===== src/rtl/coef_router_pkg.sv =====
// -----------------------------------------------------------------------------
// coef_router_pkg
// Shared definitions for the FIR control blocks:
//   - routerState_t : control state of the coefficient router (IDLE/LOAD/DONE)
//   - IDLE_*        : values a channel drives when it is not being addressed.
//                     Idle address and data are all-zero at any width, so the
//                     users write '0 for those.
// -----------------------------------------------------------------------------
package coef_router_pkg;

    typedef enum logic [1:0] {
        IDLE = 2'd0,
        LOAD = 2'd1,
        DONE = 2'd2
    } routerState_t;

    // RAM strobes are active-low, so "idle" means deasserted (high).
    localparam logic IDLE_CSN = 1'b1;
    localparam logic IDLE_WRN = 1'b1;
    localparam logic IDLE_EN  = 1'b0;

endpackage


===== src/rtl/coef_router_ch.sv =====
// -----------------------------------------------------------------------------
// coef_router_ch
// Output register for one filter channel. Every cycle it either captures the
// shared source values (iSel=1) or falls back to the idle values (iSel=0).
//
// Ports
//   iClk, iRst            : clock, asynchronous active-high reset
//   iSel                  : 1 = load source values, 0 = load idle values
//   iCsn, iWrn            : source RAM chip select / write strobe (active-low)
//   iAddr, iData          : source RAM address / write data
//   iEnMul, iEnAddAcc     : source datapath enables
//   oCsn .. oEnAddAcc     : registered channel outputs
// -----------------------------------------------------------------------------
module coef_router_ch
    import coef_router_pkg::*;
#(
    parameter int ADDR_W = 4,
    parameter int DATA_W = 16
) (
    input  logic              iClk,
    input  logic              iRst,
    input  logic              iSel,
    input  logic              iCsn,
    input  logic              iWrn,
    input  logic [ADDR_W-1:0] iAddr,
    input  logic [DATA_W-1:0] iData,
    input  logic              iEnMul,
    input  logic              iEnAddAcc,
    output logic              oCsn,
    output logic              oWrn,
    output logic [ADDR_W-1:0] oAddr,
    output logic [DATA_W-1:0] oData,
    output logic              oEnMul,
    output logic              oEnAddAcc
);

    always_ff @(posedge iClk or posedge iRst) begin
        if (iRst) begin
            oCsn      <= IDLE_CSN;
            oWrn      <= IDLE_WRN;
            oAddr     <= '0;
            oData     <= '0;
            oEnMul    <= IDLE_EN;
            oEnAddAcc <= IDLE_EN;
        end else if (iSel) begin
            oCsn      <= iCsn;
            oWrn      <= iWrn;
            oAddr     <= iAddr;
            oData     <= iData;
            oEnMul    <= iEnMul;
            oEnAddAcc <= iEnAddAcc;
        end else begin
            oCsn      <= IDLE_CSN;
            oWrn      <= IDLE_WRN;
            oAddr     <= '0;
            oData     <= '0;
            oEnMul    <= IDLE_EN;
            oEnAddAcc <= IDLE_EN;
        end
    end

endmodule


===== src/rtl/coef_router.sv =====
// -----------------------------------------------------------------------------
// coef_router
// Routes RAM control and datapath enables to NUM_CH filter channels.
//   IDLE : direct mode - the channel picked by iModuleSel (or all channels when
//          iBroadcast=1) receives the direct inputs, one cycle later.
//   LOAD : auto-load - a ready/valid coefficient stream is written to channel
//          chCnt at address adCnt, DEPTH words per channel, channels in order.
//   DONE : one cycle; the final write and oDone appear together.
//
// Ports
//   iClk, iRst                 : clock, asynchronous active-high reset
//   iModuleSel, iBroadcast     : direct-mode channel selection
//   iCsnRam, iWrnRam           : direct-mode RAM strobes (active-low)
//   iAddrRam, iWtDtRam         : direct-mode RAM address / write data
//   iEnMul, iEnAddAcc          : direct-mode datapath enables
//   iStart, iAbort             : auto-load start pulse / abort
//   iValid, iData, oReady      : auto-load coefficient stream
//   oCsnRam .. oEnAddAcc       : per-channel outputs, channel k in bit/slice k
//   oBusy, oDone               : load in progress / completion pulse
// -----------------------------------------------------------------------------
module coef_router
    import coef_router_pkg::*;
#(
    parameter  int NUM_CH = 4,
    parameter  int ADDR_W = 4,
    parameter  int DATA_W = 16,
    parameter  int DEPTH  = 10,
    localparam int SEL_W  = $clog2(NUM_CH)
) (
    input  logic                     iClk,
    input  logic                     iRst,
    input  logic [SEL_W-1:0]         iModuleSel,
    input  logic                     iBroadcast,
    input  logic                     iCsnRam,
    input  logic                     iWrnRam,
    input  logic [ADDR_W-1:0]        iAddrRam,
    input  logic [DATA_W-1:0]        iWtDtRam,
    input  logic                     iEnMul,
    input  logic                     iEnAddAcc,
    input  logic                     iStart,
    input  logic                     iAbort,
    input  logic                     iValid,
    input  logic [DATA_W-1:0]        iData,
    output logic                     oReady,
    output logic [NUM_CH-1:0]        oCsnRam,
    output logic [NUM_CH-1:0]        oWrnRam,
    output logic [NUM_CH*ADDR_W-1:0] oAddrRam,
    output logic [NUM_CH*DATA_W-1:0] oWtDtRam,
    output logic [NUM_CH-1:0]        oEnMul,
    output logic [NUM_CH-1:0]        oEnAddAcc,
    output logic                     oBusy,
    output logic                     oDone
);

    localparam logic [ADDR_W-1:0] AD_LAST = ADDR_W'(DEPTH - 1);
    localparam logic [SEL_W-1:0]  CH_LAST = SEL_W'(NUM_CH - 1);

    routerState_t      stateReg, stateNext;
    logic [SEL_W-1:0]  chCntReg, chCntNext;
    logic [ADDR_W-1:0] adCntReg, adCntNext;

    // A beat is written only when it is accepted and not overridden by abort.
    logic wrBeat;

    // Source values shared by every channel register; chSel decides per
    // channel whether it takes them or the idle values.
    logic              srcCsn;
    logic              srcWrn;
    logic [ADDR_W-1:0] srcAddr;
    logic [DATA_W-1:0] srcData;
    logic              srcEnMul;
    logic              srcEnAddAcc;
    logic [NUM_CH-1:0] chSel;

    // ---------------------------------------------------------------- state
    always_ff @(posedge iClk or posedge iRst) begin
        if (iRst) begin
            stateReg <= IDLE;
            chCntReg <= '0;
            adCntReg <= '0;
        end else begin
            stateReg <= stateNext;
            chCntReg <= chCntNext;
            adCntReg <= adCntNext;
        end
    end

    // ------------------------------------------------- next state / control
    always_comb begin
        stateNext   = stateReg;
        chCntNext   = chCntReg;
        adCntNext   = adCntReg;
        oReady      = 1'b0;
        oBusy       = 1'b0;
        oDone       = 1'b0;
        wrBeat      = 1'b0;
        srcCsn      = IDLE_CSN;
        srcWrn      = IDLE_WRN;
        srcAddr     = '0;
        srcData     = '0;
        srcEnMul    = IDLE_EN;
        srcEnAddAcc = IDLE_EN;

        unique case (stateReg)
            IDLE: begin
                srcCsn      = iCsnRam;
                srcWrn      = iWrnRam;
                srcAddr     = iAddrRam;
                srcData     = iWtDtRam;
                srcEnMul    = iEnMul;
                srcEnAddAcc = iEnAddAcc;
                if (iStart) begin
                    stateNext = LOAD;
                    chCntNext = '0;
                    adCntNext = '0;
                end
            end

            LOAD: begin
                oReady  = 1'b1;
                oBusy   = 1'b1;
                srcCsn  = 1'b0;
                srcWrn  = 1'b0;
                srcAddr = adCntReg;
                srcData = iData;
                if (iAbort) begin
                    stateNext = IDLE;
                    chCntNext = '0;
                    adCntNext = '0;
                end else if (iValid) begin
                    wrBeat = 1'b1;
                    if (adCntReg == AD_LAST) begin
                        adCntNext = '0;
                        if (chCntReg == CH_LAST) begin
                            // Last word of the last channel: the output
                            // register shows it during DONE, alongside oDone.
                            stateNext = DONE;
                            chCntNext = '0;
                        end else begin
                            chCntNext = chCntReg + 1'b1;
                        end
                    end else begin
                        adCntNext = adCntReg + 1'b1;
                    end
                end
            end

            DONE: begin
                oBusy     = 1'b1;
                oDone     = 1'b1;
                stateNext = IDLE;
            end

            default: begin
                stateNext = IDLE;
                chCntNext = '0;
                adCntNext = '0;
            end
        endcase
    end

    // ------------------------------------------------------ channel outputs
    for (genvar gi = 0; gi < NUM_CH; gi++) begin : gChannel
        assign chSel[gi] =
            ((stateReg == IDLE) && (iBroadcast || (iModuleSel == SEL_W'(gi)))) ||
            (wrBeat && (chCntReg == SEL_W'(gi)));

        coef_router_ch #(
            .ADDR_W (ADDR_W),
            .DATA_W (DATA_W)
        ) uCh (
            .iClk      (iClk),
            .iRst      (iRst),
            .iSel      (chSel[gi]),
            .iCsn      (srcCsn),
            .iWrn      (srcWrn),
            .iAddr     (srcAddr),
            .iData     (srcData),
            .iEnMul    (srcEnMul),
            .iEnAddAcc (srcEnAddAcc),
            .oCsn      (oCsnRam[gi]),
            .oWrn      (oWrnRam[gi]),
            .oAddr     (oAddrRam[gi*ADDR_W +: ADDR_W]),
            .oData     (oWtDtRam[gi*DATA_W +: DATA_W]),
            .oEnMul    (oEnMul[gi]),
            .oEnAddAcc (oEnAddAcc[gi])
        );
    end

endmodule

===== config.mk =====
export PLATFORM = asap7
export DESIGN_NAME = coef_router
export DESIGN_NICKNAME = d
export VERILOG_FILES = /design/src/rtl/coef_router_pkg.sv /design/src/rtl/coef_router_ch.sv /design/src/rtl/coef_router.sv
export SDC_FILE = /design/constraint.sdc
export NUM_CORES = 1
export LEC_CHECK = 0
export BUFFER_PORTS_ARGS = -buffer_cell BUFx4_ASAP7_75t_R
export CORE_ASPECT_RATIO = 0.8
export CORE_MARGIN = 0.75
export CORE_UTILIZATION = 40
export CORNER = WC
export CTS_CLUSTER_SIZE = 16
export DETAILED_ROUTE_END_ITERATION = 8
export SYNTH_ARGS = -nofsm -noshare
export SYNTH_HDL_FRONTEND = slang
export SYNTH_SLANG_ARGS = --single-unit

===== constraint.sdc =====
# times in ps, capacitances in fF
create_clock -name iClk -period 845 [get_ports iClk]
set_input_delay 84.5 -clock iClk [delete_from_list [all_inputs] [get_ports iClk]]
set_output_delay 84.5 -clock iClk [all_outputs]
set_load 0.5 [all_outputs]

---- Word-level counts from Yosys, hierarchy flattened ----
Cells that the tools add are included.
word-level totals
  register bits ........................... 104
  input port bits ......................... 48
  output and inout bits ................... 99
  logic and storage cells ................. 119
cells by class
  $add $sub $neg .......................... 2
  eq/ne operators ......................... 13
  multiplexer cells ....................... 53
  bitwise gates (word level) .............. 1
  reductions and logical operators ........ 23
operators by type and width
  operator                                                               number
  16-bit 2-to-1 mux                                                      4
  4-bit 2-to-1 mux                                                       8
  16-bit one-hot mux with 2 select lines                                 1
  1-bit 2-to-1 mux                                                       24
  2-bit 2-to-1 mux                                                       10
  4-bit one-hot mux with 3 select lines                                  1
  2-bit equality test, second input constant                             5
  3-bit inequality test, second input constant                           3
  1-bit logical AND                                                      8
  1-bit logical OR                                                       8
  4-bit one-hot mux with 2 select lines                                  1
  4-bit AND reduction                                                    2
  2-bit by 1-bit equality test with 1-bit output, second input constant  3
  2-bit logical NOT                                                      3
  2-bit one-hot mux with 3 select lines                                  1
  4-bit by 1-bit adder with 4-bit output, second input constant          1
  4-bit equality test, second input constant                             1
  1-bit one-hot mux with 2 select lines                                  2
  2-bit one-hot mux with 2 select lines                                  1
  3-bit AND reduction                                                    1
  2-bit by 1-bit adder with 2-bit output, second input constant          1
  2-bit inequality test, second input constant                           1
  2-bit OR reduction                                                     1
  1-bit inverter                                                         1

---- Logic depth before layout (Yosys ltp) ----
Gate-level depths: netlist (run 1).
  depth after elaboration ................. 6
  mapped depth ............................ 5
  mapped depth without buffers ............ 4

---- Hierarchy ----
Synthesis (run 1) repeated with hierarchy kept, for this count alone.
second synthesis, totals
  cells, all modules ...................... 463
  area total of the unflattened synthesis .. 67.010 µm²
by module, submodules not included
  module          instances  cells each  area each (µm²)  sequential area each (µm²)
  coef_router_ch  4          78          12.714           9.098
  coef_router     1          151         16.155           3.033

---- Worst setup path after synthesis (run 1) ----
Ideal clock, no wire load.
  kind .................................... reg-to-reg
  start ................................... register stateReg[0]
  end ..................................... register gChannel[1].uCh.oCsn
  setup time .............................. 38.0 ps
  data arrival time ....................... 328.7 ps
  data required time ...................... 807.0 ps
  slack ................................... 478.4 ps
  stages on the path, launching flop included .. 6
  path buffers ............................ 2
  period minus slack after synthesis ...... 366.6 ps
  path through ............................ DFFASRHQNx1 AND2x4 BUFx12f AO32x2 BUFx12f NAND2x2
on the way
  longest elaborated chain between the ends .. 5
  elaborated cells between the ends (all ways) .. 8
  classes of those cells .................. eq/ne (1); mux (3); reduce/logical (4)
ends and longest elaborated chain
  element                                         line                  RTL
  start, declared                                 coef_router.sv:58     routerState_t stateReg, stateNext;
  start signal, assigned                          coef_router.sv:82     stateReg <= stateNext;
  2-bit by 1-bit equality test with 1-bit output  coef_router.sv:104    unique case (stateReg)
  1-bit 2-to-1 mux                                coef_router.sv:104
  1-bit logical AND                               coef_router.sv:166    (wrBeat && (chCntReg == SEL_W'(gi)));
  1-bit logical OR                                coef_router.sv:165    ((stateReg == IDLE) && (iBroadcast || (iModuleSel == SEL_W'(gi)))) ||
  1-bit 2-to-1 mux *                              coef_router_ch.sv:45  end else if (iSel) begin
  end signal, assigned                            coef_router_ch.sv:46  oCsn <= iCsn;
  end, declared                                   coef_router_ch.sv:29  output logic oCsn,
Every way passes the cells marked *; elsewhere a longest branch is shown, timed or not.
A chain may end at the register's enable or synchronous reset.

---- Worst setup path after layout (run 1) ----
  start ................................... register stateReg[1]
  end ..................................... output port oBusy
on the way
  longest elaborated chain between the ends .. 3
  elaborated cells between the ends (all ways) .. 4
  classes of those cells .................. eq/ne (2); mux (1); reduce/logical (1)
ends and longest elaborated chain
  element                                                                                       line                RTL
  2-bit by 1-bit equality test with 1-bit output / 2-bit equality test (equally long branches)  coef_router.sv:104
  2-bit OR reduction (no source line) *                                                         -
  1-bit 2-to-1 mux *                                                                            coef_router.sv:104
  end, declared                                                                                 coef_router.sv:51   output logic oBusy,
Marks and branches as above.

==> results of run 1 <==
==> worst paths after layout <==
check / start / slack, ps / end / depth (start not counted)
max: stateReg[1] / 289 / oBusy / 4
max in group asynchronous: iRst / 580 / gChannel[0].uCh.oData[14] / 3
min reg2reg: adCntReg[1] / 135 / adCntReg[1] / 2
max reg2reg: stateReg[0] / 343 / gChannel[0].uCh.oAddr[1] / 4
min in group asynchronous: iRst / 35 / adCntReg[2] / 2
min: iEnAddAcc / 15 / gChannel[0].uCh.oEnAddAcc / 2
==> report_power, final <==
group / switching, mW / internal, mW
Combinational: 0.0465 / 0.0654
Sequential: 0.00551 / 0.103
Clock: 0.0395 / 0.0229
Total: 0.0915 / 0.191
==> kinds of logic after synthesis <==
| logic type | Yosys count | share of synthesized area, % |
|---|---|---|
| simple gates | 154 | 25.6 |
| flops | 104 | 55.5 |
| other cells | 1 | 0.0616 |
| buf+inv | 144 | 12.0 |
| compound gates | 44 | 6.83 |
==> cell type report <==
class	count	area, um^2
Clock inverter	6	0.831
Timing Repair Buffer	149	15.1
Fill cell	910	80.9
Inverter	109	4.84
Tie cell	104	4.55
Tap cell	86	2.51
Multi-Input combinational cell	198	23.1
Clock buffer	10	1.12
Sequential cell	104	39.4
==> flip-flops by register name, indices dropped and copies added (netlist names) <==
name / cells
adCntReg: 4
chCntReg: 2
gChannel.uCh.oAddr: 16
gChannel.uCh.oCsn: 4
gChannel.uCh.oData: 64
gChannel.uCh.oEnAddAcc: 4
gChannel.uCh.oEnMul: 4
gChannel.uCh.oWrn: 4
stateReg: 2
==> stage by stage <==
stage                     utilization, %  hold WS (ps)  area, um^2  setup slack [ps]
after detailed placement            51.9           128        89.5               346
after floorplan                        -          85.1        75.5               108
final                               53.1          15.0        91.5               289
after global placement              51.9           127        89.5               349
after global routing                53.1          9.53        91.5               259
after CTS                           53.1          13.5        91.5               283
==> per-layer routing <==
| layer | track usage [%] | routed length, um | up-vias |
|---|---|---|---|
| M7 | 0 | 0 | - |
| M6 | 0 | 0 | 0 |
| M5 | 2.13 | 57 | 0 |
| M4 | 3.22 | 164 | 79 |
| M3 | 14.5 | 607 | 284 |
| M2 | 17.7 | 506 | 2330 |
| M1 | - | - | 1650 |
==> layout by cell type (no fill, tap or decap), types with 3 or more instances in the layout <==
master                   count
AO32x2_ASAP7_75t_R           4
BUFx4_ASAP7_75t_R          155
AND2x4_ASAP7_75t_R          73
TIEHIx1_ASAP7_75t_R        104
DFFASRHQNx1_ASAP7_75t_R    104
INVx3_ASAP7_75t_R            3
AOI21x1_ASAP7_75t_R          3
AND2x2_ASAP7_75t_R          46
OA211x2_ASAP7_75t_R          5
AND4x1_ASAP7_75t_R           8
INVx1_ASAP7_75t_R          107
NAND2x1_ASAP7_75t_R          7
NAND2x2_ASAP7_75t_R          6
AO21x1_ASAP7_75t_R          23
AND3x1_ASAP7_75t_R           9
AO221x1_ASAP7_75t_R          3
==> critical path, stage by stage, from the launching register on <==
cell,delay (ps)
DFFASRHQNx1_ASAP7_75t_R,183
INVx1_ASAP7_75t_R,66
AND2x2_ASAP7_75t_R,50
OR2x2_ASAP7_75t_R,35
BUFx4_ASAP7_75t_R,38
==> reports/metrics.csv, run 1 <==
stage;metric;value;unit
worst_setup_path;worst-setup-path-type;reg -> out;
global_route;grt_pass1_wl;2090;um
timing;timing_hold_violations_final;0;
worst_setup_path;worst_ep_arrival_time;472;ps
die;initial_core_util;41.2;%
min_path;worst_hold_path_type;in -> reg;
route;wire_per_inst;1.74;um
die;ios;147;
route;vias;4343;
worst_setup_path;crit_required;761;ps
die;rows;43;
global_route;grt_pass1_vias;4172;
cts;ctsResizeCount;0;
cts;cts_hold_buffers;0;
final_layout;layout-drive-gt1-share;45.1;%
yosys;avgSynthCellArea;0.159;um^2
final_layout;num_antenna_cells;0;
route;initialDrtViolationCount;132;
yosys;synthTopCellsByArea;DFFASRHQNx1_ASAP7_75t_R, AND2x4_ASAP7_75t_R, INVx1_ASAP7_75t_R;
timing;setup_viol;0;
yosys;yosys_warnings;1;
yosys;post_synth_instance_area;71.0;um^2
worst_setup_path;setup.worst_path.end_class;output port;
timing;layout_worst_path_cycle_share;65.8;%
placed_design;gp_routability_congestion;0.540;
worst_setup_path;cp_max_fo;20;
route;wirelength;1340;um
placed_design;dp_cells;750;
yosys;post-synth-top-count-cell;INVx1_ASAP7_75t_R;
timing;timing.max_slew.rel_slack;25.5;%
cts;clock_tree_from_tritoncts;done;
cts;cts_inserted_buffers;9;
placed_design;place.detailed.hpwl;993;um
pwr;sum_of_internal_switching_and_leakage_power;283;uW
pwr;power.density;3100;nW/um^2
cts;cts-root-buf;BUFx4_ASAP7_75t_R;
timing;rsz0062_at_grt;no;
yosys;yosys_register_bits;104;
cts;post-cts-setup-buffers;0;
global_route;global_route.overflow_total;0;
route;final_antenna_net_count;0;
global_route;grt_max_degree;55;
outcome;run_status;finished, final reports clean;
die;fp.dieH;13.4;um
timing;layout_min_cycle_time;556;ps
flow_run;maxCapViolations;0;
cts;clk_pin_slew;47;ps
route;drc_errors;0;
timing;fin_tns_setup;0;ps
timing;final.setup_skew;6.55;ps
yosys;ys_types;27;
die;dieArea;220;um^2
die;fp.dieW;16.4;um
yosys;netlist.area_leader.share;55.5;%
final_layout;final_cell_count_no_fill;766;
cts;clock-sinks;104;
cts;max_h_tree_level;3;
yosys;post_synth_inst_count;447;
yosys;share_of_the_yosys_chip_area_belonging_to_registers;55.5;%
die;core_region_area;172;um^2
timing;fmax;1800;MHz
pwr;leakagePower;1100;nW
pwr;peakVddDrop;1210;uV
timing;worstMarginPinSlew;238;ps
final_layout;nets;723;
route;detail_route.vias_per_cell;5.67;
yosys;yosys.area.top_type;DFFASRHQNx1_ASAP7_75t_R;
final_layout;areaGrowthSynthToFinish;28.8;%
global_route;grt_usage;7.61;%
timing;final_max_slew_viol_count;0;
cts;clock_tree.buffer_depth;2;
route;dr.pass1.iters;2;
yosys;async_flop_share;100;%
yosys;yosys-top-cells-count;INVx1_ASAP7_75t_R, DFFASRHQNx1_ASAP7_75t_R, AND2x4_ASAP7_75t_R;
cts;clock_latency;96;ps
yosys;dominantRegCellSynth;DFFASRHQNx1_ASAP7_75t_R;
worst_setup_path;startpoint_type;flop;
placed_design;port_buffers;146;
(Power assumes the default switching activity.)
==> run 2: changes to the inputs <==
PLACE_DENSITY = 0.67   (was not set)
clock period = 450 ps   (was 845 ps; I/O delays follow)
==> run 2 against run 1 <==
  * Final area rose by 2.2%
  * Register-to-register slack got worse by 310 ps
  * Die area did not move
  * Largest cell class unchanged
==> reports/metrics.csv, run 2 (synthesis gave the netlist of run 1 again) <==
stage;metric;value;unit;change
timing;final.setup_skew;6.93;ps;was 6.55 ps
pwr;power.density;5760;nW/um^2;was 3100 nW/um^2
global_route;global_route.peak_usage_layer;M2;;unchanged
final_layout;biggestRegsByFlops;gChannel.uCh.oData: 64 flops, gChannel.uCh.oAddr: 16 flops;;unchanged
pwr;power_switching_share;31.8;%;was 32.3%
final_layout;regMostFlops;gChannel.uCh.oData;;unchanged
final_layout;number_of_flip_flops_under_the_largest_register_name;64;;unchanged
cts;clock_tree.buffer_depth;2;;unchanged
worst_setup_path;critical-path-max-stage-delay;101;ps;was 183 ps
timing;worstMarginPinSlew;219;ps;was 238 ps
route;route.layer.m2.wl;517;um;was 506 um
global_route;global_route.overflow_total;0;;unchanged
pwr;leakagePower;1130;nW;was 1100 nW
cts;clock_tree_from_tritoncts;done;;unchanged
route;initialDrtViolationCount;126;;was 132
global_route;grt.m4_usage;3.67;%;was 3.22%
cts;cts_inserted_buffers;9;;unchanged
cts;clk_pin_slew;45;ps;was 47 ps
pwr;fraction_of_power_consumed_by_the_clock_network;21.9;%;was 22.0%
route;wl_m3;653;um;was 607 um
die;core_region_area;172;um^2;unchanged
die;ios;147;;unchanged
route;vias;4497;;was 4343
placed_design;port_buffers;146;;unchanged
die;fp.dieW;16.4;um;unchanged
cts;cts-root-buf;BUFx4_ASAP7_75t_R;;unchanged
worst_setup_path;worst_ep_arrival_time;385;ps;was 472 ps
route;final_antenna_net_count;0;;unchanged
worst_setup_path;library_cell_contributing_the_largest_single_delay_on_the_critical_path;DFFASRHQNx1_ASAP7_75t_R;;unchanged
timing;timing_hold_violations_final;0;;unchanged
pwr;peakVddDrop;2740;uV;was 1210 uV
worst_setup_path;startpoint_type;flop;;unchanged
pwr;power.net_switching;172;uW;was 91.5 uW
timing;fin_tns_setup;0;ps;unchanged
die;fp.dieH;13.4;um;unchanged
die;initial_core_util;41.2;%;unchanged
final_layout;areaGrowthSynthToFinish;31.6;%;was 28.8%
pwr;power_report.internal_total;366;uW;was 191 uW
global_route;globalRoutem3Util;15.3;%;was 14.5%
placed_design;place.detailed.hpwl;1100;um;was 993 um
timing;timing.max_slew.rel_slack;31.7;%;was 25.5%
outcome;run_status;finished, final reports clean;;unchanged
global_route;grt_pass1_wl;2190;um;was 2090 um
flow_run;maxCapViolations;0;;unchanged
placed_design;gp_routability_congestion;0.550;;was 0.540
final_layout;final_cell_mix;BUFx4_ASAP7_75t_R, INVx1_ASAP7_75t_R, DFFASRHQNx1_ASAP7_75t_R, TIEHIx1_ASAP7_75t_R, AND2x4_ASAP7_75t_R;;unchanged
placed_design;detailedPlace.worstSlack;32.6;ps;was 346 ps
final_layout;num_antenna_cells;0;;unchanged
timing;layout_worst_path_cycle_share;95.6;%;
timing;layout_min_cycle_time;430;ps;
cts;clock_latency;97;ps;was 96 ps
pwr;sequentialPowerShare;37.7;%;was 38.2%
min_path;worst_hold_path_type;in -> reg;;unchanged
final_layout;nets;746;;was 723
route;dr.pass1.iters;3;;was 2
final_layout;layout_commonest_cell;BUFx4_ASAP7_75t_R;;unchanged
route;wirelength;1410;um;was 1340 um
cts;clock-sinks;104;;unchanged
die;dieArea;220;um^2;unchanged
worst_setup_path;setup.worst_path.end_class;output port;;unchanged
route;route.m4.wl;183;um;was 164 um
pwr;comb_power_share;40.4;%;was 39.8%
timing;postLayoutSetupSlackWorst;19.8;ps;was 289 ps
worst_setup_path;worstPathCellList;BUFx3 > INVx5 > AND2x2 > OR2x2 > BUFx4;;was INVx1 > AND2x2 > OR2x2 > BUFx4
worst_setup_path;crit_required;405;ps;was 761 ps
timing;rsz0062_at_grt;no;;unchanged
worst_setup_path;worst-setup-path-type;reg -> out;;unchanged
final_layout;layout-drive-gt1-share;46.9;%;was 45.1%
timing;fmax;2320;MHz;
route;detail_route.vias_per_cell;5.70;;was 5.67
cts;max_h_tree_level;3;;unchanged
timing;final_max_slew_viol_count;0;;unchanged
route;wire_per_inst;1.78;um;was 1.74 um
route;drc_errors;0;;unchanged
global_route;grt_pass1_vias;4384;;was 4172
global_route;grt_usage;8.06;%;was 7.61%
worst_setup_path;cp_max_fo;22;;was 20
timing;setup_viol;0;;unchanged
die;rows;43;;unchanged
global_route;groute.layer.m2.usage;18.7;%;was 17.7%
global_route;grt_max_degree;58;;was 55
## run 2: cell types whose count changed in the layout (fill, tap and decap cells not counted)
cell,change
INVx4_ASAP7_75t_R,+1
BUFx10_ASAP7_75t_R,-1
BUFx8_ASAP7_75t_R,+2
INVx6_ASAP7_75t_R,-1
BUFx6f_ASAP7_75t_R,+1
BUFx3_ASAP7_75t_R,+5
INVx5_ASAP7_75t_R,+1
INVx3_ASAP7_75t_R,-3
BUFx2_ASAP7_75t_R,+15
BUFx5_ASAP7_75t_R,+3
## run 2: final timing paths
check	cells after the start	slack (ps)	from	to
worst max-delay path	5	20	stateReg[0]	oBusy
worst min-delay path	3	10	iCsnRam	gChannel[3].uCh.oCsn
worst max register to register	5	35	stateReg[1]	gChannel[0].uCh.oData[2]
worst min register to register	1	135	chCntReg[0]	chCntReg[0]
max in group asynchronous	4	261	iRst	gChannel[0].uCh.oData[6]
min in group asynchronous	3	18	iRst	gChannel[2].uCh.oData[10]
## run 2: stage by stage
| step | instance area (um^2) | hold WS [ps] | total power, mW | utilization, % | cells |
|---|---|---|---|---|---|
| after global routing | 93.5 | 5.09 | 0.560 | 54.2 | 789 |
| after detailed placement | 90.6 | 88.1 | 0.426 | 52.5 | 761 |
| after floorplan | 75.6 | 45.6 | 0.357 | - | 550 |
| after global placement | 90.6 | 87.5 | 0.424 | 52.5 | 761 |
| final | 93.5 | 9.56 | 0.539 | 54.2 | 789 |
| after CTS | 93.5 | 7.59 | 0.542 | 54.2 | 789 |
## run 2: timing repair
action	in CTS	in global routing
resized for setup	0	3
endpoints found under the setup margin	1	1
setup buffers	4	0
hold buffers	8	0
hold endpoints to repair	17	0
pin swaps	0	0
gates cloned	0	0
## run 2: area by class of cell
class,instances,area (um^2)
Tap cell,86,2.51
Tie cell,104,4.55
Inverter,109,4.87
Multi-Input combinational cell,198,23.1
Sequential cell,104,39.4
Timing Repair Buffer,172,17.1
Clock inverter,4,0.656
Fill cell,899,78.9
Clock buffer,12,1.34
## run 2: power groups by stage
| stage | clock (mW) | combinational (mW) | sequential, mW |
|---|---|---|---|
| floorplan | 0 | 0.150 | 0.207 |
| global placement | 0 | 0.215 | 0.209 |
| detailed placement | 0 | 0.217 | 0.209 |
| CTS | 0.119 | 0.219 | 0.204 |
| global route | 0.126 | 0.229 | 0.205 |
| finish | 0.118 | 0.218 | 0.203 |
## run 2: routing by layer
layer  vias to the layer above  part of all wire, %
M3                         337                   46
M5                           0                  3.8
M6                           0                    0
M2                        2387                   37
M7                           -                    0
M1                        1696                    -
M4                          77                   13
## run 2: critical path: cells and delay by family, from the launching register on
| family | cells | cell delay, ps |
|---|---|---|
| buf+inv | 3 | 104 |
| simple gates | 2 | 79 |
| flops | 1 | 101 |
==> run 3: changes to the inputs <==
PLACE_DENSITY = not set   (was 0.67)
REMOVE_ABC_BUFFERS = 1   (was not set)
clock period = 448 ps   (was 450 ps; I/O delays follow)
==> run 3 against run 2 <==
  * Global-route usage increased by 0.29 points
  * Cell count is 0.13% lower
  * Worst setup slack lost 2.9 ps
  * Power grew 0.13%
  * Sequential power barely moved
  * Critical path depth is the same
  * Sequential share of layout area rose by 0.15 points
  * Hold slack got worse by 2.5 ps
  * Largest cell class unchanged
  * Largest power group unchanged
==> reports/metrics.csv, run 3 (synthesis gave the netlist of run 1 again) <==
stage;metric;value;unit;change
die;core_region_area;172;um^2;unchanged
route;initialDrtViolationCount;139;;was 126
timing;worstMarginPinSlew;237;ps;was 219 ps
timing;final.setup_skew;6.98;ps;was 6.93 ps
timing;rsz0062_at_grt;no;;unchanged
worst_setup_path;worst_r2r_path_depth;5;;unchanged
final_layout;num_antenna_cells;0;;unchanged
cts;clock_tree.buffer_depth;2;;unchanged
placed_design;gp_routability_congestion;0.557;;was 0.550
worst_setup_path;worst-setup-path-type;reg -> reg;;was reg -> out
worst_setup_path;crit-reg2reg-launch;stateReg[0];;was stateReg[1]
final_layout;biggestRegsByFlops;gChannel.uCh.oData: 64 flops, gChannel.uCh.oAddr: 16 flops;;unchanged
timing;layout_min_cycle_time;431;ps;
placed_design;place.detailed.hpwl;1080;um;was 1100 um
final_layout;finish.utilization;54.0;%;was 54.2%
pwr;peakVddDrop;3060;uV;was 2740 uV
timing;fin_tns_setup;0;ps;unchanged
timing;timing.max_slew.rel_slack;25.9;%;was 31.7%
worst_setup_path;critical-path-max-stage-delay;128;ps;was 101 ps
worst_setup_path;crit_required;518;ps;was 405 ps
route;final_antenna_net_count;0;;unchanged
pwr;leakagePower;1130;nW;about the same
route;detail_route.vias_per_cell;5.75;;was 5.70
global_route;grt_max_degree;58;;unchanged
route;highest_layer;M5;;unchanged
timing;timing_hold_violations_final;0;;unchanged
final_layout;layout_commonest_cell;BUFx4_ASAP7_75t_R;;unchanged
worst_setup_path;setup.worst_path.end_class;flop;;was output port
worst_setup_path;library_cell_contributing_the_largest_single_delay_on_the_critical_path;DFFASRHQNx1_ASAP7_75t_R;;unchanged
die;dieArea;220;um^2;unchanged
die;initial_core_util;41.2;%;unchanged
flow_run;maxCapViolations;0;;unchanged
route;route.layer.m2.wl;573;um;was 517 um
outcome;run_status;finished, final reports clean;;unchanged
cts;cts_inserted_buffers;9;;unchanged
worst_setup_path;worst_path_dominant_cell_family;flip-flops;;was buffers and inverters
final_layout;layout-drive-gt1-share;46.9;%;about the same
final_layout;nets;746;;unchanged
final_layout;number_of_flip_flops_under_the_largest_register_name;64;;unchanged
worst_setup_path;cp_max_fo;12;;was 22
die;rows;43;;unchanged
global_route;grt_usage;8.35;%;was 8.06%
min_path;hold_path_end;gChannel[3].uCh.oEnMul;;was gChannel[3].uCh.oCsn
timing;final_max_slew_viol_count;0;;unchanged
die;ios;147;;unchanged
final_layout;areaGrowthSynthToFinish;31.2;%;was 31.6%
cts;max_h_tree_level;3;;unchanged
worst_setup_path;startpoint_type;flop;;unchanged
timing;fmax;2320;MHz;
route;route.m4.wl;155;um;was 183 um
die;fp.dieW;16.4;um;unchanged
min_path;worst_hold_path_type;in -> reg;;unchanged
cts;cts-root-buf;BUFx4_ASAP7_75t_R;;unchanged
min_path;worst_hold_path.num_cells;3;;unchanged
worst_setup_path;worstPathCellList;INVx4 > BUFx3 > AND4x1 > AO21x1 > AO221x2;;was BUFx3 > INVx5 > AND2x2 > OR2x2 > BUFx4
worst_setup_path;worst_ep_arrival_time;501;ps;was 385 ps
worst_setup_path;r2r_endpoint;adCntReg[3];;was gChannel[0].uCh.oData[2]
pwr;power.density;5790;nW/um^2;was 5760 nW/um^2
global_route;grt_pass1_wl;2270;um;was 2190 um
route;wirelength;1450;um;was 1410 um
die;fp.dieH;13.4;um;unchanged
worst_setup_path;worstPathBufferInverterCount;2;;was 3
placed_design;port_buffers;146;;unchanged
route;wl_m3;660;um;was 653 um
route;vias;4528;;was 4497
cts;clock-sinks;104;;unchanged
global_route;global_route.overflow_total;0;;unchanged
route;drc_errors;0;;unchanged
cts;clk_pin_slew;42;ps;was 45 ps
final_layout;regMostFlops;gChannel.uCh.oData;;unchanged
timing;hold_ws;7.05;ps;was 9.56 ps
timing;setup_viol;0;;unchanged
cts;clock_latency;97;ps;about the same
worst_setup_path;slack_of_the_worst_reg_to_reg_path;17;ps;was 35 ps
final_layout;final_cell_mix;BUFx4_ASAP7_75t_R, INVx1_ASAP7_75t_R, DFFASRHQNx1_ASAP7_75t_R, TIEHIx1_ASAP7_75t_R, AND2x4_ASAP7_75t_R;;unchanged
global_route;grt_pass1_vias;4347;;was 4384
route;wire_per_inst;1.84;um;was 1.78 um
timing;layout_worst_path_cycle_share;96.2;%;
route;dr.pass1.iters;4;;was 3
min_path;holdCritStartpoint;iEnMul;;was iCsnRam
cts;clock_tree_from_tritoncts;done;;unchanged
## run 3: area by class of cell
cell class                 count  area [um^2]
tap                           86         2.51
sequential                   104         39.4
clock inverter                 4        0.321
timing repair inverter         1       0.0583
clock buffer                  11         1.33
inverter                     109         4.86
timing repair buffer         171         17.1
fill                         965         79.2
multi-input combinational    198         23.1
tie                          104         4.55
## run 3: through the flow
stage	cells	setup slack, ps	cell area [um^2]	power (mW)
finish	788	17.0	93.2	0.540
global route	788	2.79	93.2	0.561
CTS	784	1.20	92.9	0.543
detailed placement	761	46.7	90.6	0.428
global placement	761	55.0	90.6	0.426
floorplan	515	-250	71.8	0.341
## run 3: timing repair
| item | in CTS | in global routing |
|---|---|---|
| cloned | 1 | 0 |
| endpoints found under the setup margin | 3 | 20 |
| endpoints found under the hold margin | 13 | 1 |
| gates resized for setup | 5 | 1 |
| hold buffers | 4 | 1 |
| setup buffers | 4 | 3 |
## run 3: routing by layer
metal / global-route usage (%) / vias to the layer above
M4: 3.49 / 86
M2: 20.2 / 2445
M5: 2.36 / 0
M7: 0 / -
M6: 0 / 0
M1: - / 1695
M3: 15.4 / 302
## run 3: how the worst max path moves through the flow
stage,startpoint,to,slack (ps),cells after the start
2_1_floorplan,iRst,gChannel[0].uCh.oCsn,-250,1
3_3_place_gp,stateReg[0],adCntReg[3],55,4
3_5_place_dp,stateReg[1],gChannel[0].uCh.oEnMul,47,4
4_1_cts,stateReg[0],adCntReg[3],1,5
5_1_grt,stateReg[0],adCntReg[3],3,5
6_report,stateReg[0],adCntReg[3],17,5
## run 3: worst register-to-register path: cells and delay by family, from the launching register on
kind                   cells  stage delay, ps
flip-flops                 1             128
AO/OA/AOI/OAI              2             104
buffers and inverters      2             100
AND/OR/NAND/NOR            1              74
## run 3: power by group
group	internal [mW]	switching, mW
clock	0.0463	0.0679
combinational	0.128	0.0909
sequential	0.194	0.0117
total	0.368	0.170
